This run uses the ASAP7 PDK with modified .lib files. The gates' delay, capacitance and power values were changed, so the results differ from those of the original ASAP7. The other PDK files (.lef, .gds, wire RC) are unchanged.

--- src/rtl/online_div_pkg.sv ---
// rtl/online_div_pkg.sv - signed-digit encodings and converter state shared by the online divider blocks
package online_div_pkg;

   localparam logic [1:0] SD_POS  = 2'b10;
   localparam logic [1:0] SD_NEG  = 2'b01;
   localparam logic [1:0] SD_ZERO = 2'b00;
   localparam logic [1:0] SD_ILL  = 2'b11;

   typedef enum logic {
      ACCUM = 1'b0,
      HOLD  = 1'b1
   } conv_state_e;

endpackage

--- src/rtl/online_q_converter_if.sv ---
// rtl/online_q_converter_if.sv - digit input stream and quotient output handshake of the converter
interface online_q_converter_if #(
   parameter int NUM_DIGITS = 64
);
   logic [1:0]          q_value;
   logic                data_in_vld;
   logic                data_in_rdy;
   logic [NUM_DIGITS:0] q_bin;
   logic                q_bin_vld;
   logic                q_bin_rdy;

   modport master (
      output q_value, data_in_vld, q_bin_rdy,
      input  data_in_rdy, q_bin, q_bin_vld
   );

   modport slave (
      input  q_value, data_in_vld, q_bin_rdy,
      output data_in_rdy, q_bin, q_bin_vld
   );
endinterface

--- src/rtl/otf_append.sv ---
// rtl/otf_append.sv - one on-the-fly conversion step: appends a signed digit to the Q/QM pair
module otf_append
   import online_div_pkg::*;
#(
   parameter int W = 65
) (
   input  logic [W-1:0] q,
   input  logic [W-1:0] qm,
   input  logic [1:0]   digit,
   output logic [W-1:0] q_next,
   output logic [W-1:0] qm_next
);

   // QM always holds Q - 1 ulp, so a negative digit borrows from QM instead of propagating a carry
   always_comb begin
      q_next  = {q[W-2:0], 1'b0};
      qm_next = {qm[W-2:0], 1'b1};
      case (digit)
         SD_POS: begin
            q_next  = {q[W-2:0], 1'b1};
            qm_next = {q[W-2:0], 1'b0};
         end
         SD_NEG: begin
            q_next  = {qm[W-2:0], 1'b1};
            qm_next = {qm[W-2:0], 1'b0};
         end
         default: begin
            q_next  = {q[W-2:0], 1'b0};
            qm_next = {qm[W-2:0], 1'b1};
         end
      endcase
   end

endmodule

--- src/rtl/online_q_converter.sv ---
// rtl/online_q_converter.sv - collects NUM_DIGITS quotient digits into a two's-complement word; ONLINE_Q_CONV_ERR_EN adds err_illegal_digit
module online_q_converter
   import online_div_pkg::*;
#(
   parameter int NUM_DIGITS = 64,
   parameter int CNT_WIDTH  = 9
) (
   input  logic                 clk,
   input  logic                 asyn_reset_n,
   online_q_converter_if.slave  dig_if,
   input  logic                 conv_clear,
`ifdef ONLINE_Q_CONV_ERR_EN
   output logic                 err_illegal_digit,
`endif
   output logic [CNT_WIDTH-1:0] digit_cnt
);

   localparam int                   W        = NUM_DIGITS + 1;
   localparam logic [CNT_WIDTH-1:0] LAST_CNT = CNT_WIDTH'(NUM_DIGITS - 1);

   conv_state_e          state_q, state_d;
   logic [W-1:0]         q_q, q_d;
   logic [W-1:0]         qm_q, qm_d;
   logic [CNT_WIDTH-1:0] cnt_q, cnt_d;
   logic [W-1:0]         q_app, qm_app;
   logic                 dig_acc, bin_acc;

   otf_append #(.W(W)) u_otf_append (
      .q       (q_q),
      .qm      (qm_q),
      .digit   (dig_if.q_value),
      .q_next  (q_app),
      .qm_next (qm_app)
   );

   assign dig_acc = dig_if.data_in_vld & (state_q == ACCUM);
   assign bin_acc = dig_if.q_bin_rdy & (state_q == HOLD);

   always_comb begin
      state_d = state_q;
      q_d     = q_q;
      qm_d    = qm_q;
      cnt_d   = cnt_q;
      if (conv_clear) begin
         state_d = ACCUM;
         q_d     = '0;
         qm_d    = '1;
         cnt_d   = '0;
      end else begin
         unique case (state_q)
            ACCUM: begin
               if (dig_acc) begin
                  q_d   = q_app;
                  qm_d  = qm_app;
                  cnt_d = cnt_q + 1'b1;
                  if (cnt_q == LAST_CNT) begin
                     state_d = HOLD;
                  end
               end
            end
            HOLD: begin
               if (bin_acc) begin
                  state_d = ACCUM;
                  q_d     = '0;
                  qm_d    = '1;
                  cnt_d   = '0;
               end
            end
         endcase
      end
   end

   always_ff @(posedge clk or negedge asyn_reset_n) begin
      if (!asyn_reset_n) begin
         state_q <= ACCUM;
         q_q     <= '0;
         qm_q    <= '1;
         cnt_q   <= '0;
      end else begin
         state_q <= state_d;
         q_q     <= q_d;
         qm_q    <= qm_d;
         cnt_q   <= cnt_d;
      end
   end

   // Ready is gated by reset directly so it is low for the whole reset window
   assign dig_if.data_in_rdy = (state_q == ACCUM) & asyn_reset_n;
   assign dig_if.q_bin_vld   = (state_q == HOLD);
   assign dig_if.q_bin       = (state_q == HOLD) ? q_q : '0;
   assign digit_cnt          = cnt_q;

`ifdef ONLINE_Q_CONV_ERR_EN
   logic err_q, err_d;

   always_comb begin
      err_d = err_q;
      if (conv_clear || bin_acc) begin
         err_d = 1'b0;
      end else if (dig_acc && (dig_if.q_value == SD_ILL)) begin
         err_d = 1'b1;
      end
   end

   always_ff @(posedge clk or negedge asyn_reset_n) begin
      if (!asyn_reset_n) begin
         err_q <= 1'b0;
      end else begin
         err_q <= err_d;
      end
   end

   assign err_illegal_digit = err_q;
`endif

endmodule

--- src/flat_wrapper.sv ---
// flat-port wrapper written by rule: the top's interface ports become plain ports
module online_q_converter_flat import online_div_pkg::*;
#(
   parameter int NUM_DIGITS = 64,
   parameter int CNT_WIDTH  = 9
)
  (clk, asyn_reset_n, conv_clear, digit_cnt, dig_if_q_value, dig_if_data_in_vld, dig_if_q_bin_rdy, dig_if_data_in_rdy, dig_if_q_bin, dig_if_q_bin_vld);
  online_q_converter_if #(.NUM_DIGITS(NUM_DIGITS)) dig_if_i ();
  input  logic clk;
  input  logic asyn_reset_n;
  input  logic conv_clear;
  output logic [CNT_WIDTH-1:0] digit_cnt;
  input wire logic [$bits(dig_if_i.q_value)-1:0] dig_if_q_value;
  input wire logic [$bits(dig_if_i.data_in_vld)-1:0] dig_if_data_in_vld;
  input wire logic [$bits(dig_if_i.q_bin_rdy)-1:0] dig_if_q_bin_rdy;
  output wire logic [$bits(dig_if_i.data_in_rdy)-1:0] dig_if_data_in_rdy;
  output wire logic [$bits(dig_if_i.q_bin)-1:0] dig_if_q_bin;
  output wire logic [$bits(dig_if_i.q_bin_vld)-1:0] dig_if_q_bin_vld;
  assign dig_if_i.q_value = dig_if_q_value;
  assign dig_if_i.data_in_vld = dig_if_data_in_vld;
  assign dig_if_i.q_bin_rdy = dig_if_q_bin_rdy;
  assign dig_if_data_in_rdy = dig_if_i.data_in_rdy;
  assign dig_if_q_bin = dig_if_i.q_bin;
  assign dig_if_q_bin_vld = dig_if_i.q_bin_vld;
  online_q_converter #(.NUM_DIGITS(NUM_DIGITS), .CNT_WIDTH(CNT_WIDTH)) u_core (.clk(clk), .asyn_reset_n(asyn_reset_n), .dig_if(dig_if_i), .conv_clear(conv_clear), .digit_cnt(digit_cnt));
endmodule
--- config.mk ---
export PLATFORM = asap7
export DESIGN_NAME = online_q_converter_flat
export DESIGN_NICKNAME = d
export VERILOG_FILES = /design/src/rtl/online_div_pkg.sv /design/src/rtl/online_q_converter_if.sv /design/src/rtl/otf_append.sv /design/src/rtl/online_q_converter.sv /design/src/flat_wrapper.sv
export SDC_FILE = /design/constraint.sdc
export NUM_CORES = 1
export LEC_CHECK = 0
export ABC_AREA = 1
export BUFFER_PORTS_ARGS = -buffer_cell BUFx2_ASAP7_75t_R
export CORE_MARGIN = 0.75
export CORE_UTILIZATION = 57
export CORNER = TC
export CTS_CLUSTER_DIAMETER = 10
export DETAILED_ROUTE_END_ITERATION = 10
export GPL_ROUTABILITY_DRIVEN = 0
export HOLD_SLACK_MARGIN = 8.0
export PLACE_DENSITY_LB_ADDON = 0.12
export SYNTH_ARGS = -nofsm -noshare
export SYNTH_HDL_FRONTEND = slang
export SYNTH_HIERARCHICAL = 1
export SYNTH_MINIMUM_KEEP_SIZE = 0
export SYNTH_SLANG_ARGS = --single-unit
export TC_NLDM_LIB_FILES = /design/modified/asap7sc7p5t_AO_RVT_TT_nldm_211120.lib /design/modified/asap7sc7p5t_INVBUF_RVT_TT_nldm_220122.lib /design/modified/asap7sc7p5t_OA_RVT_TT_nldm_211120.lib /design/modified/asap7sc7p5t_SIMPLE_RVT_TT_nldm_211120.lib /design/modified/asap7sc7p5t_SEQ_RVT_TT_nldm_220123.lib
--- constraint.sdc ---
# times in ps, capacitances in fF
create_clock -name clk -period 930 [get_ports clk]
set_clock_uncertainty 10 [all_clocks]
set_input_delay 46.5 -clock clk [delete_from_list [all_inputs] [get_ports clk]]
set_output_delay 46.5 -clock clk [all_outputs]
set_load 2 [all_outputs]
--- asap7_excerpts/config.mk ---
# Excerpt of asap7/config.mk
# The design's config.mk overrides what is set with ?=.
export DONT_USE_CELLS          = *x1p*_ASAP7* *xp*_ASAP7*
export DONT_USE_CELLS          += SDF* ICG*
export IO_PLACER_H             ?= M4
export IO_PLACER_V             ?= M5
export PLACE_DENSITY ?= 0.60
export MIN_ROUTING_LAYER       ?= M2
export MIN_CLK_ROUTING_LAYER   ?= M4
export MAX_ROUTING_LAYER       ?= M7
--- asap7_excerpts/tech.lef ---
# Excerpt of asap7/lef/asap7_tech_1x_201209.lef
LAYER M2
  TYPE ROUTING ;
  DIRECTION HORIZONTAL ;
  WIDTH 0.018 ;
  PITCH 0.045 0.036 ;
END M2
LAYER M3
  TYPE ROUTING ;
  DIRECTION VERTICAL ;
  PITCH 0.036 ;
  WIDTH 0.018 ;
END M3
LAYER M4
  TYPE ROUTING ;
  DIRECTION HORIZONTAL ;
  PITCH 0.048 ;
  WIDTH 0.024 ;
END M4
LAYER M5
  TYPE ROUTING ;
  DIRECTION VERTICAL ;
  PITCH 0.048 ;
  WIDTH 0.024 ;
END M5
LAYER M6
  TYPE ROUTING ;
  DIRECTION HORIZONTAL ;
  PITCH 0.064 ;
  WIDTH 0.032 ;
END M6
LAYER M7
  TYPE ROUTING ;
  DIRECTION VERTICAL ;
  PITCH 0.064 ;
  WIDTH 0.032 ;
  TYPE ROUTING ;
  DIRECTION VERTICAL ;
END M7
# Excerpt of asap7/lef/asap7sc7p5t_28_R_1x_220121a.lef
SITE asap7sc7p5t
  CLASS CORE ;
  SIZE 0.054 BY 0.270 ;
END asap7sc7p5t
--- asap7_excerpts/setRC.tcl ---
# Excerpt of asap7/setRC.tcl
# Resistance in kohm and capacitance in fF, per um of wire. Final timing uses extracted values instead.
set_layer_rc -layer M2 -resistance 4.62311E-02 -capacitance 1.84542E-01
set_layer_rc -layer M3 -resistance 3.63251E-02 -capacitance 1.53955E-01
set_layer_rc -layer M4 -resistance 2.03083E-02 -capacitance 1.89434E-01
set_layer_rc -layer M5 -resistance 1.93005E-02 -capacitance 1.71593E-01
set_layer_rc -layer M6 -resistance 1.18619E-02 -capacitance 1.76146E-01
set_layer_rc -layer M7 -resistance 1.25311E-02 -capacitance 1.47030E-01
set_wire_rc -signal -resistance 3.23151E-02 -capacitance 1.73323E-01
set_wire_rc -clock -resistance 5.13971E-02 -capacitance 1.44549E-01
--- asap7_excerpts/modified/cells.lib ---
/* modified .lib: these are not the original PDK's values */
/* Excerpt of the modified library that the flow read. It holds, for a selection of cell families,
   the type with the most total area after synthesis of run 1. It also covers part of the worst
   setup path after layout of run 1. Delay tables are given for some arcs of that path, cut to the
   rows and columns near its slews and loads. The other tables are samples, cut to their first index
   points. All files have the units and conditions of the first. Other cells, attributes and tables
   are omitted. */
/* /design/modified/asap7sc7p5t_AO_RVT_TT_nldm_211120.lib (modified) */
library (asap7sc7p5t_AO_RVT_TT_nldm_211120) {
  delay_model : table_lookup;
  capacitive_load_unit (1,ff);
  leakage_power_unit : "1pW";
  time_unit : "1ps";
  voltage_unit : "1V";
  nom_voltage : 0.7;
  lu_table_template (delay_template_7x7_x1) {
    variable_1 : input_net_transition;
    variable_2 : total_output_net_capacitance;
  }
  power_lut_template (power_template_7x7_x1) {
    variable_1 : input_transition_time;
    variable_2 : total_output_net_capacitance;
  }
  cell (AOI22x1_ASAP7_75t_R) {
    area : 0.1458;
    leakage_power () {
      value : 206.32;
    }
    pin (Y) {
      direction : output;
      function : "(!A1 * !B1) + (!A1 * !B2) + (!A2 * !B1) + (!A2 * !B2)";
      max_capacitance : 46.08;
      timing () {
        related_pin : "A1";
        timing_sense : negative_unate;
        timing_type : combinational;
        cell_rise (delay_template_7x7_x1) {
          index_1 ("5, 10");
          index_2 ("0.72, 1.44");
          values ( \
            "17.034, 21.156", \
            "19.258, 23.2797" \
          );
        }
      }
      internal_power () {
        related_pin : "B2";
        when : "(!A1 * !A2 * B1)";
        rise_power (power_template_7x7_x1) {
          index_1 ("5, 10");
          index_2 ("0.72, 1.44");
          values ( \
            "0.335251, 0.338414", \
            "0.3288, 0.332715" \
          );
        }
      }
    }
    pin (A1) {
      direction : input;
      capacitance : 0.81415;
      rise_capacitance : 0.81415;
      fall_capacitance : 0.800804;
    }
    pin (A2) {
      direction : input;
      capacitance : 0.916157;
      rise_capacitance : 0.916112;
      fall_capacitance : 0.916157;
    }
    pin (B1) {
      direction : input;
      capacitance : 0.742866;
      rise_capacitance : 0.742866;
      fall_capacitance : 0.742149;
    }
    pin (B2) {
      direction : input;
      capacitance : 0.852226;
      rise_capacitance : 0.841578;
      fall_capacitance : 0.852226;
    }
  }
}
/* /design/modified/asap7sc7p5t_INVBUF_RVT_TT_nldm_220122.lib (modified) */
library (asap7sc7p5t_INVBUF_RVT_TT_nldm_211120) {
  lu_table_template (delay_template_7x7_x1) {
    variable_1 : input_net_transition;
    variable_2 : total_output_net_capacitance;
  }
  cell (BUFx2_ASAP7_75t_R) {
    area : 0.0729;
    leakage_power () {
      value : 182.811;
    }
    pin (Y) {
      direction : output;
      function : "A";
      max_capacitance : 92.16;
      timing () {
        related_pin : "A";
        timing_sense : positive_unate;
        timing_type : combinational;
        cell_fall (delay_template_7x7_x1) {
          index_1 ("20, 40, 80");
          index_2 ("1.44, 2.88");
          values ( \
            "46.4769, 52.2972", \
            "59.029, 65.1721", \
            "76.3437, 82.9622" \
          );
        }
      }
    }
    pin (A) {
      direction : input;
      capacitance : 0.357967;
      rise_capacitance : 0.357967;
      fall_capacitance : 0.357934;
    }
  }
  cell (BUFx6f_ASAP7_75t_R) {
    area : 0.1458;
    pin (Y) {
      direction : output;
      function : "A";
      max_capacitance : 184.32;
      timing () {
        related_pin : "A";
        timing_sense : positive_unate;
        timing_type : combinational;
        cell_rise (delay_template_7x7_x1) {
          index_1 ("40, 80, 160, 320");
          index_2 ("23.04, 46.08, 92.16");
          values ( \
            "76.9419, 107.121, 167.317", \
            "90.5886, 120.84, 180.929", \
            "109.009, 139.117, 199.309", \
            "133.389, 163.333, 223.269" \
          );
        }
      }
    }
    pin (A) {
      direction : input;
      capacitance : 0.805923;
      rise_capacitance : 0.805132;
      fall_capacitance : 0.805923;
    }
  }
  cell (INVx1_ASAP7_75t_R) {
    area : 0.04374;
    leakage_power () {
      value : 94.6438;
    }
    pin (Y) {
      direction : output;
      function : "!A";
      max_capacitance : 46.08;
      timing () {
        related_pin : "A";
        timing_sense : negative_unate;
        timing_type : combinational;
        cell_rise (delay_template_7x7_x1) {
          index_1 ("5, 10, 20");
          index_2 ("0.72, 1.44, 2.88");
          values ( \
            "12.2257, 17.419, 27.5686", \
            "15.3979, 20.5601, 30.6438", \
            "20.52, 27.0254, 37.4613" \
          );
        }
      }
    }
    pin (A) {
      direction : input;
      capacitance : 0.545537;
      rise_capacitance : 0.545537;
      fall_capacitance : 0.545289;
    }
  }
}
/* /design/modified/asap7sc7p5t_OA_RVT_TT_nldm_211120.lib (modified) */
library (asap7sc7p5t_OA_RVT_TT_nldm_211120) {
  lu_table_template (delay_template_7x7_x1) {
    variable_1 : input_net_transition;
    variable_2 : total_output_net_capacitance;
  }
  cell (OA21x2_ASAP7_75t_R) {
    area : 0.10206;
    leakage_power () {
      value : 314.745;
    }
    pin (Y) {
      direction : output;
      function : "(A1 * B) + (A2 * B)";
      max_capacitance : 92.16;
      timing () {
        related_pin : "A1";
        timing_sense : positive_unate;
        timing_type : combinational;
        cell_rise (delay_template_7x7_x1) {
          index_1 ("5, 10");
          index_2 ("1.44, 2.88, 5.76");
          values ( \
            "41.6491, 48.9311, 61.5703", \
            "44.6522, 51.9293, 64.5528" \
          );
        }
      }
    }
    pin (A1) {
      direction : input;
      capacitance : 0.515856;
      rise_capacitance : 0.508845;
      fall_capacitance : 0.515856;
    }
    pin (A2) {
      direction : input;
      capacitance : 0.543949;
      rise_capacitance : 0.543049;
      fall_capacitance : 0.543949;
    }
    pin (B) {
      direction : input;
      capacitance : 0.532568;
      rise_capacitance : 0.532568;
      fall_capacitance : 0.525553;
    }
  }
}
/* /design/modified/asap7sc7p5t_SIMPLE_RVT_TT_nldm_211120.lib (modified) */
library (asap7sc7p5t_SIMPLE_RVT_TT_nldm_211120) {
  lu_table_template (delay_template_7x7_x1) {
    variable_1 : input_net_transition;
    variable_2 : total_output_net_capacitance;
  }
  power_lut_template (power_template_7x7_x1) {
    variable_1 : input_transition_time;
    variable_2 : total_output_net_capacitance;
  }
  cell (AND3x1_ASAP7_75t_R) {
    area : 0.08748;
    leakage_power () {
      value : 162.224;
    }
    pin (Y) {
      direction : output;
      function : "(A * B * C)";
      max_capacitance : 46.08;
      timing () {
        related_pin : "A";
        timing_sense : positive_unate;
        timing_type : combinational;
        cell_rise (delay_template_7x7_x1) {
          index_1 ("5, 10, 20");
          index_2 ("0.72, 1.44");
          values ( \
            "41.397, 48.5458", \
            "43.8461, 51.0842", \
            "49.263, 56.2931" \
          );
        }
      }
    }
    pin (A) {
      direction : input;
      capacitance : 0.566165;
      rise_capacitance : 0.565538;
      fall_capacitance : 0.566165;
    }
    pin (B) {
      direction : input;
      capacitance : 0.530894;
      rise_capacitance : 0.530894;
      fall_capacitance : 0.519457;
    }
    pin (C) {
      direction : input;
      capacitance : 0.530198;
      rise_capacitance : 0.530198;
      fall_capacitance : 0.517706;
    }
  }
  cell (NAND2x2_ASAP7_75t_R) {
    area : 0.1458;
    leakage_power () {
      value : 228.089;
    }
    pin (Y) {
      direction : output;
      function : "(!A) + (!B)";
      max_capacitance : 92.16;
      timing () {
        related_pin : "A";
        timing_sense : negative_unate;
        timing_type : combinational;
        cell_rise (delay_template_7x7_x1) {
          index_1 ("5, 10, 20");
          index_2 ("1.44, 2.88");
          values ( \
            "12.5758, 16.2798", \
            "14.6418, 18.2954", \
            "19.0882, 22.8018" \
          );
        }
      }
      internal_power () {
        related_pin : "B";
        rise_power (power_template_7x7_x1) {
          index_1 ("5, 10, 20");
          index_2 ("1.44, 2.88");
          values ( \
            "0.239934, 0.24914", \
            "0.230386, 0.23892", \
            "0.220455, 0.226423" \
          );
        }
      }
    }
    pin (A) {
      direction : input;
      capacitance : 1.88361;
      rise_capacitance : 1.88361;
      fall_capacitance : 1.81059;
    }
    pin (B) {
      direction : input;
      capacitance : 1.99873;
      rise_capacitance : 1.99738;
      fall_capacitance : 1.99873;
    }
  }
  cell (NOR2x1_ASAP7_75t_R) {
    area : 0.08748;
    leakage_power () {
      value : 100.117;
    }
    pin (Y) {
      direction : output;
      function : "(!A * !B)";
      max_capacitance : 46.08;
      timing () {
        related_pin : "A";
        timing_sense : negative_unate;
        timing_type : combinational;
        cell_fall (delay_template_7x7_x1) {
          index_1 ("160, 320");
          index_2 ("0.72, 1.44");
          values ( \
            "65.1975, 78.5015", \
            "89.283, 107.111" \
          );
        }
      }
    }
    pin (A) {
      direction : input;
      capacitance : 0.981333;
      rise_capacitance : 0.944468;
      fall_capacitance : 0.981333;
    }
    pin (B) {
      direction : input;
      capacitance : 0.996836;
      rise_capacitance : 0.996836;
      fall_capacitance : 0.994416;
    }
  }
  cell (OR2x2_ASAP7_75t_R) {
    area : 0.08748;
    leakage_power () {
      value : 303.376;
    }
    pin (Y) {
      direction : output;
      function : "(A) + (B)";
      max_capacitance : 92.16;
      timing () {
        related_pin : "A";
        timing_sense : positive_unate;
        timing_type : combinational;
        cell_rise (delay_template_7x7_x1) {
          index_1 ("5, 10");
          index_2 ("1.44, 2.88, 5.76");
          values ( \
            "26.5399, 31.3793, 40.0363", \
            "29.0705, 33.9327, 42.5938" \
          );
        }
      }
    }
    pin (A) {
      direction : input;
      capacitance : 0.410441;
      rise_capacitance : 0.401321;
      fall_capacitance : 0.410441;
    }
    pin (B) {
      direction : input;
      capacitance : 0.421819;
      rise_capacitance : 0.421819;
      fall_capacitance : 0.420843;
    }
  }
  cell (TIEHIx1_ASAP7_75t_R) {
    area : 0.04374;
    leakage_power () {
      value : 1.64845;
    }
    pin (H) {
      direction : output;
      function : "1";
    }
  }
}
/* /design/modified/asap7sc7p5t_SEQ_RVT_TT_nldm_220123.lib (modified) */
library (asap7sc7p5t_SEQ_RVT_TT_nldm_220123) {
  lu_table_template (delay_template_7x7) {
    variable_1 : input_net_transition;
    variable_2 : total_output_net_capacitance;
  }
  power_lut_template (passive_power_template_7x1) {
    variable_1 : input_transition_time;
  }
  cell (DFFASRHQNx1_ASAP7_75t_R) {
    area : 0.37908;
    leakage_power () {
      value : 392.435;
    }
    pin (QN) {
      direction : output;
      function : "IQN";
      max_capacitance : 46.08;
      timing () {
        related_pin : "CLK";
        timing_sense : non_unate;
        timing_type : rising_edge;
        cell_rise (delay_template_7x7) {
          index_1 ("20, 40, 80");
          index_2 ("2.88, 5.76, 11.52");
          values ( \
            "128.973, 154.922, 199.633", \
            "139.229, 165.186, 209.852", \
            "153.77, 179.727, 224.425" \
          );
        }
      }
    }
    pin (CLK) {
      direction : input;
      capacitance : 0.384206;
      rise_capacitance : 0.384206;
      fall_capacitance : 0.38271;
      internal_power () {
        when : "(!D * !RESETN * !SETN * !QN)";
        rise_power (passive_power_template_7x1) {
          index_1 ("5, 10, 20");
          values ( \
            "0.221622, 0.21921, 0.215159" \
          );
        }
      }
    }
    pin (D) {
      direction : input;
      capacitance : 0.466194;
      rise_capacitance : 0.466194;
      fall_capacitance : 0.463767;
    }
    pin (RESETN) {
      direction : input;
      capacitance : 0.614026;
      rise_capacitance : 0.614026;
      fall_capacitance : 0.611979;
    }
    pin (SETN) {
      direction : input;
      capacitance : 0.895944;
      rise_capacitance : 0.894109;
      fall_capacitance : 0.895944;
    }
    ff (IQN,IQNN) {
      clear : "!SETN";
      clocked_on : "CLK";
      next_state : "!D";
      preset : "!RESETN";
    }
  }
}
# results with the modified .lib
Word level (Yosys, flattened, before mapping)
Index checks and enable logic that the tools add are counted.
Widths: inputs -> output; s select.
- muxes and demuxes: 20
- add/sub/neg operators: 1
- bitwise gates (word level): 4
- reductions and logical operators: 1
- eq/ne operators: 5
- operators by type and width (cell ; number):
    $mux 65 ; 4
    $pmux 65 s2 ; 2
    $pmux 64 s2 ; 2
    $mux 64 ; 3
    $mux 9 ; 3
    $pmux 9 s2 ; 1
    $add 9x1->9 const B ; 1
    $eq 9x6->1 const B ; 1
    $mux 1 ; 4
    $and 1x1->1 ; 3
    $ne 3x2->1 const B ; 1
    $ne 3x3->1 const B ; 1
    $eq 2x1->1 const B ; 1
    $eq 2x2->1 const B ; 1
    $pmux 1 s2 ; 1
    $reduce_and 2->1 ; 1
    $not 1->1 ; 1
- input bits: 7
- register bits: 139
- word-level logic and storage cells: 35

Longest topological paths before layout
Gate-level depths: netlist of run 1.
- depth in word-level cells: 5
- mapped depth: 10

By module
Netlist of run 1, hierarchy kept.
- modules (own cells, without submodules) (module ; area each (um^2) ; sequential area each (um^2) ; times used ; cells an instance):
    online_q_converter ; 99.436 ; 53.071 ; 1 ; 700
    otf_append ; 62.461 ; 0.000 ; 1 ; 432

Worst setup path after synthesis of run 1
Ideal clock, no wire load.
- kind: register to register
- start point: register u_core.state_q, in the netlist u_core/dig_if.q_bin_vld
- end point: register u_core.qm_q[14]
- setup slack: 470.9 ps
- buffers on the path: 4
- required time: 875.3 ps
- cell stages (with the launch flop): 8
- period minus slack after synthesis: 459.1 ps
- arrival time: 404.5 ps
- path through: DFFASRHQNx1 BUFx6f NAND2x2 NOR2x2 BUFx6f BUFx3 BUFx4f AOI22x1
- word-level cells in the longest chain between the ends: 4
- RTL lines (what ; line ; source):
    start, declared ; online_q_converter.sv:21 ; conv_state_e state_q, state_d;
    start signal, assigned ; online_q_converter.sv:80 ; state_q <= state_d;
    $not 1->1 ; online_q_converter.sv:36, online_q_converter.sv:50 ;
    $and 1x1->1 ; online_q_converter.sv:36 ; assign dig_acc = dig_if.data_in_vld & (state_q == ACCUM);
    $ne 3x2->1 (no line) ; -- ;
    $reduce_and 2->1 (no line) ; -- ;
    end signal, assigned ; online_q_converter.sv:82 ; qm_q <= qm_d;
    end, declared ; online_q_converter.sv:23 ; logic [W-1:0] qm_q, qm_d;
Parallel ways exist; a longest one is shown, timed or not.
A chain may end at the register's enable or synchronous reset.

Worst setup path in the final report of run 1
- start point: register u_core.state_q, in the netlist u_core/dig_if.q_bin_vld
- end point: output port dig_if_q_bin[29]
- word-level cells in the longest chain between the ends: 1
- RTL lines (what ; line ; source):
    $mux 65 ; online_q_converter.sv:90 ; assign dig_if.q_bin = (state_q == HOLD) ? q_q : '0;
    end, declared ; flat_wrapper.sv:17 ; output wire logic [$bits(dig_if_i.q_bin)-1:0] dig_if_q_bin;
No other way between the ends.

Use of the excerpt's cells after synthesis of run 1
- instances and area (library cell ; number ; area (um^2)):
    DFFASRHQNx1 ; 140 ; 53.071
    NAND2x2 ; 204 ; 29.743
    AOI22x1 ; 65 ; 9.477
    INVx1 ; 211 ; 9.229
    BUFx2 ; 92 ; 6.707
    NOR2x1 ; 69 ; 6.036
    BUFx6f ; 17 ; 2.479
    OR2x2 ; 2 ; 0.175
    OA21x2 ; 1 ; 0.102
    AND3x1 ; 1 ; 0.087
    TIEHIx1 ; 1 ; 0.044
    other types (13) ; 329 ; 44.746
    total ; 1132 ; 161.896

Cell delays on the worst setup path of the routed design of run 1
Loads are pin plus wire capacitance. Wire resistance can move a delay away from a plain table lookup.
- kind: register to output
- launch clock arrival: 160.0 ps
- arcs (library cell ; timing arc ; edges ; input wire delay (ps) ; input slew (ps) ; fanout ; load capacitance (fF) ; arc delay (ps) ; output arrival (ps)):
    DFFASRHQNx1 ; CLK->QN ; rise->rise ; 0.0 ; 32.3 ; 4 ; 6.05 ; 163.2 ; 323.2
    BUFx6f ; A->Y ; rise->rise ; 0.6 ; 123.5 ; 48 ; 53.95 ; 132.5 ; 456.3
    NOR2x1 ; A->Y ; rise->fall ; 19.8 ; 189.3 ; 1 ; 0.57 ; 66.6 ; 542.7
    BUFx2 ; A->Y ; fall->fall ; 0.1 ; 70.9 ; 1 ; 2.12 ; 75.4 ; 618.2
- arrival time: 618.3 ps
- required time: 873.5 ps
- setup slack: 255.2 ps

# results with the modified .lib
==> results.py, run 1 <==
metrics = {
    "outcome": {
        "run_status": "finished clean",
    },
    "floorplanning": {
        "die_height_um": 18.3,
        "io_pins": 83,
        "fp.dieArea_um2": 335,
        "core_um2": 281,
        "start_util_pct": 57.3,
        "core.rowCount": 62,
        "die_w_um": 18.3,
    },
    "placed_design": {
        "post_detailed_placement_half_perimeter_wirelength_um": 1730,
        "post-place-cells": 1339,
        "total_of_buffers_placed_on_input_and_output_ports": 82,
    },
    "routing": {
        "drcViolationCount": 0,
        "drt-pass1-iter-count": 4,
        "detail_route.wl_per_cell_um": 2.01,
        "final_antenna_net_count": 0,
        "num_vias": 9639,
        "post_drt_via_cell_ratio": 6.96,
        "route.final.wire_length_um": 2790,
        "drt-m2-wl_um": 1160,
        "amount_of_wire_on_m4_after_detailed_routing_um": 180,
        "first_iter_violations": 165,
        "wl_m3_um": 1400,
    },
    "worst_setup_path": {
        "path_class": "register to output pin",
        "cp.required_ps": 874,
        "critPathArrivalTime_ps": 618,
        "path_max_fanout": 48,
        "crit_path_end_kind": "output pin",
        "critPathLaunchType": "register",
    },
    "cells_and_area": {
        "flip_flop_and_latch_area_um2": 52.7,
        "final_nets": 1255,
        "n_antenna_cell": 0,
        "stdcell_count": 1385,
        "area_of_the_multi_input_gates_um2": 81.8,
        "area_growth_pct": 5.03,
        "layout_fillers": 1536,
        "post_route_cells_drive_above_1_share_pct": 28.8,
    },
    "run": {
        "max_cap_violations": 0,
    },
    "grt": {
        "grt_overflow_total": 0,
        "grt_pass1_wl_um": 4590,
        "grt_use_total_pct": 10.4,
        "pin_count_of_the_biggest_net_entering_global_routing": 72,
        "first_global_vias": 9081,
    },
    "timing": {
        "min_period_ps": 675,
        "maxSlewViolCount": 0,
        "rsz0062_at_grt": "false",
        "max_transition_margin_pct": 29.3,
        "sum_neg_setup_slack_ps": 0,
        "setup_viol": 0,
        "transition_time_at_the_pin_with_the_least_slew_margin_ps": 226,
        "hold_violations": 0,
        "clock.fmax_mhz": 1480,
        "period_share_pct": 72.6,
    },
    "synth": {
        "post_synthesis_cell_count": 1125,
        "post_synthesis_average_cell_area_um2": 0.143,
        "ys_warn_count": 34,
        "syn-cell-area_um2": 161,
    },
    "clock_network": {
        "cts_made_buffers": 17,
        "tritoncts": "built",
        "clock_latency_ps": 160,
        "cts.sink_count": 139,
        "htree_num_levels": 4,
        "cts-root-to-sink-buffers": 2,
        "buffer_count_from_post_cts_setup_fixing": 0,
        "ctsRootBufferMaster": "BUFx4_ASAP7_75t_R",
        "cts.clk_slew.worst_paths_ps": 32,
    },
    "pwr": {
        "leakage_nw": 157,
        "irDropWorstVdd_v": 0.000863,
        "p_per_area_mw_per_mm2": 1980,
    },
    "worst_hold_path": {
        "holdCritPathClass": "input pin to async pin",
    },
}
worst paths after layout:
check	start	to	slack, ps	cells after the start
setup / recovery	u_core/dig_if.q_bin_vld$_DFF_PN0_	dig_if_q_bin[29]	255	3
hold reg to reg	u_core/qm_q[39]$_DFFE_PN1P_	u_core/qm_q[39]$_DFFE_PN1P_	89	1
hold / removal	asyn_reset_n	u_core/q_q[2]$_DFFE_PN0P_	18	5
setup reg to reg	u_core/dig_if.q_bin_vld$_DFF_PN0_	u_core/q_q[48]$_DFFE_PN0P_	279	4
min in group clk	dig_if_q_bin_rdy	u_core/dig_if.q_bin_vld$_DFF_PN0_	22	6
max in group asynchronous	asyn_reset_n	u_core/qm_q[17]$_DFFE_PN1P_	709	5
metal layers:
metal	track usage, %	vias up	part of all wire (%)
M6	0	0	0
M4	2.25	61	6.5
M5	1.99	0	1.5
M3	21.3	422	50
M7	0	-	0
M1	-	3596	-
M2	25.1	5560	42
final cells by class:
| type | count | share of cell area (%) |
|---|---|---|
| multi-input cells | 620 | 48.4 |
| well taps | 124 | 2.14 |
| flip-flops and latches | 139 | 31.2 |
| clock inverters | 12 | 0.621 |
| inverters | 215 | 5.80 |
| clock buffers | 20 | 2.20 |
| repair buffers | 116 | 6.07 |
| tie cells | 139 | 3.60 |
sequential cells by signal, indices dropped and copies added, names as in the netlist:
signal,flops
u_core/q_q,65
u_core/dig_if.q_bin_vld,1
u_core/digit_cnt,9
u_core/qm_q,64
placed cells by master, fill, tap and decap left out, drive strengths merged:
| master | count |
|---|---|
| OR3 | 2 |
| AOI21 | 7 |
| NAND3 | 132 |
| BUF | 136 |
| DFFASRHQN | 139 |
| AOI22 | 64 |
| INV | 227 |
| NAND2 | 273 |
| OR2 | 2 |
| AO32 | 65 |
| AOI211 | 1 |
| AO21 | 1 |
| OA21 | 1 |
| NOR2 | 71 |
| AND3 | 1 |
| TIEHI | 139 |
stage by stage:
step	util [%]	total power, mW	setup WS [ps]	hold slack [ps]	cell area (um2)
final	60.1	0.335	255	18.1	169
after global routing	60.1	0.348	227	12.1	169
after CTS	60.1	0.336	251	11.0	169
after detailed placement	58.0	0.219	293	61.0	163
after global placement	58.0	0.218	298	61.1	163
after floorplan	-	0.212	471	-12.6	167
worst max-delay path: stages, from the launching register on:
cell and delay, ps:
DFFASRHQNx1_ASAP7_75t_R 163, BUFx6f_ASAP7_75t_R 133, NOR2x1_ASAP7_75t_R 67, BUFx2_ASAP7_75t_R 75
power by group:
group | switching [mW] | total, mW | internal (mW)
clock network | 0.0673 | 0.119 | 0.0518
registers | 0.00743 | 0.125 | 0.118
logic | 0.0682 | 0.0904 | 0.0221
total | 0.143 | 0.335 | 0.192
what timing repair did:
action / CTS / global route
endpoints found under the hold margin: 131 / 0
hold buffers: 14 / 0
endpoints found under the setup margin: 0 / 0
(Power assumes the default switching activity.)
==> inputs of run 2 (changes only) <==
Clock period 930 ps to 630 ps, I/O delays scaled along.
# results with the modified .lib
==> results.py, run 2 (synthesis results as in run 1) <==
metrics = {
    "cells_and_area": {
        "area_growth_pct": 6.21,
        "layout.cells.most_common": "INVx1_ASAP7_75t_R",
        "mostFrequentLayoutCells": "INVx1_ASAP7_75t_R (209), NAND2x2_ASAP7_75t_R (204), DFFASRHQNx1_ASAP7_75t_R (139), TIEHIx1_ASAP7_75t_R (139), NAND3x1_ASAP7_75t_R (132)",
        "layout_fillers": 1528,
        "max_flop_register": "u_core/q_q",
        "area_of_the_multi_input_gates_um2": 81.8,
        "n_antenna_cell": 0,
        "post_route_cells_drive_above_1_share_pct": 29.7,
        "flip_flop_and_latch_area_um2": 52.7,
        "max_reg_flops": 65,
        "final_nets": 1274,
    },
    "worst_setup_path": {
        "critPathLaunchType": "register",
        "critPathArrivalTime_ps": 548,
        "path_class": "register to output pin",
        "path_max_fanout": 24,
        "cp.required_ps": 589,
        "crit_path_end_kind": "output pin",
    },
    "floorplanning": {
        "start_util_pct": 57.3,
        "core_um2": 281,
        "fp.dieArea_um2": 335,
        "die_height_um": 18.3,
        "io_pins": 83,
        "core.rowCount": 62,
        "die_w_um": 18.3,
    },
    "grt": {
        "first_global_vias": 9333,
        "grt_pass1_wl_um": 4630,
        "grt_overflow_total": 0,
        "pin_count_of_the_biggest_net_entering_global_routing": 62,
        "grt_use_total_pct": 10.5,
    },
    "routing": {
        "drt-pass1-iter-count": 4,
        "drcViolationCount": 0,
        "final_antenna_net_count": 0,
        "route.final.wire_length_um": 2780,
        "post_drt_via_cell_ratio": 6.90,
        "num_vias": 9677,
        "detail_route.wl_per_cell_um": 1.98,
        "first_iter_violations": 179,
    },
    "pwr": {
        "cellInternalPower_mw": 0.282,
        "leakage_nw": 161,
        "sequentialPowerShare_pct": 38.1,
        "irDropWorstVdd_v": 0.00171,
        "p_per_area_mw_per_mm2": 2840,
        "share_comb_of_total_power_pct": 27.9,
        "sw_frac_of_total_pct": 42.0,
        "p_sw_mw": 0.204,
        "power_frac_clock_pct": 34.0,
    },
    "timing": {
        "transition_time_at_the_pin_with_the_least_slew_margin_ps": 248,
        "hold_violations": 0,
        "rsz0062_at_grt": "false",
        "setup_viol": 0,
        "timing.hold.ws_ps": 13.5,
        "max_transition_margin_pct": 22.4,
        "clock.fmax_mhz": 1700,
        "sum_neg_setup_slack_ps": 0,
        "period_share_pct": 93.6,
        "maxSlewViolCount": 0,
        "min_period_ps": 590,
    },
    "run": {
        "max_cap_violations": 0,
    },
    "clock_network": {
        "cts.clk_slew.worst_paths_ps": 30,
        "htree_num_levels": 4,
        "tritoncts": "built",
        "cts.sink_count": 139,
        "ctsRootBufferMaster": "BUFx4_ASAP7_75t_R",
        "clock_latency_ps": 159,
        "cts_made_buffers": 17,
        "cts-root-to-sink-buffers": 2,
    },
    "placed_design": {
        "post_detailed_placement_half_perimeter_wirelength_um": 1790,
        "total_of_buffers_placed_on_input_and_output_ports": 82,
    },
    "outcome": {
        "run_status": "finished clean",
    },
    "worst_hold_path": {
        "holdCritPathClass": "input pin to register",
    },
}
run 2: cell types whose count changed in the layout (fill, tap and decap cells not counted):
cell                change
BUFx6f_ASAP7_75t_R     +13
BUFx2_ASAP7_75t_R       +7
INVx2_ASAP7_75t_R       +2
INVx5_ASAP7_75t_R       -2
BUFx4_ASAP7_75t_R       -1
BUFx8_ASAP7_75t_R       -1
INVx3_ASAP7_75t_R       +1
INVx4_ASAP7_75t_R       -1
INVx6_ASAP7_75t_R       -1
run 2: worst paths after layout:
kind	end	start	cells after the start	slack, ps
min in group asynchronous	u_core/q_q[26]$_DFFE_PN0P_	asyn_reset_n	5	21
worst max-delay path	dig_if_q_bin[27]	u_core/dig_if.q_bin_vld$_DFF_PN0_	3	40
worst max register to register	u_core/qm_q[39]$_DFFE_PN1P_	u_core/dig_if.q_bin_vld$_DFF_PN0_	7	48
worst min-delay path	u_core/q_q[5]$_DFFE_PN0P_	dig_if_data_in_vld	5	13
worst min register to register	u_core/qm_q[58]$_DFFE_PN1P_	u_core/qm_q[58]$_DFFE_PN1P_	1	89
max in group asynchronous	u_core/qm_q[17]$_DFFE_PN1P_	asyn_reset_n	7	327
run 2: layer usage:
layer	vias up	wire (um)	share of wire, %	global-route usage [%]
M7	-	0	0	0
M6	0	0	0	0
M5	0	44	1.6	1.96
M4	62	225	8.1	2.66
M3	481	1430	51	21.8
M2	5502	1080	39	24.7
M1	3632	-	-	-
run 2: layout make-up:
| class | count | area share [%] |
|---|---|---|
| Timing Repair Buffer | 135 | 7.31 |
| Clock inverter | 11 | 0.486 |
| Clock buffer | 19 | 2.12 |
| Inverter | 215 | 5.74 |
| Multi-Input combinational cell | 620 | 47.9 |
| Tie cell | 139 | 3.56 |
| Tap cell | 124 | 2.12 |
| Sequential cell | 139 | 30.8 |
run 2: repair_timing:
action	4_1_cts	5_1_grt
hold endpoints to repair	200	0
hold buffers	21	0
setup buffers	0	1
endpoints found under the setup margin	0	5
run 2: worst max-delay path, stage by stage (launching register included):
cell and delay, ps:
DFFASRHQNx1_ASAP7_75t_R 157, BUFx6f_ASAP7_75t_R 96, NOR2x1_ASAP7_75t_R 51, BUFx2_ASAP7_75t_R 68
run 2: power by group through the flow:
stage,clock [mW],sequential (mW),combinational [mW]
2_1_floorplan,0,0.189,0.124
5_1_grt,0.175,0.186,0.144
4_1_cts,0.167,0.185,0.136
3_5_place_dp,0,0.191,0.134
3_3_place_gp,0,0.191,0.133
6_report,0.165,0.185,0.135
run 2: metrics by stage:
stage | worst slack (ps) | std cells | instance area [um2] | util, % | power, mW
finish | 40.3 | 1402 | 171 | 60.8 | 0.486
global route | 14.5 | 1402 | 171 | 60.8 | 0.505
CTS | 20.9 | 1401 | 171 | 60.8 | 0.488
detailed placement | 92.7 | 1350 | 165 | 58.6 | 0.325
global placement | 104 | 1350 | 165 | 58.6 | 0.323
floorplan | 171 | 1263 | 167 | - | 0.313
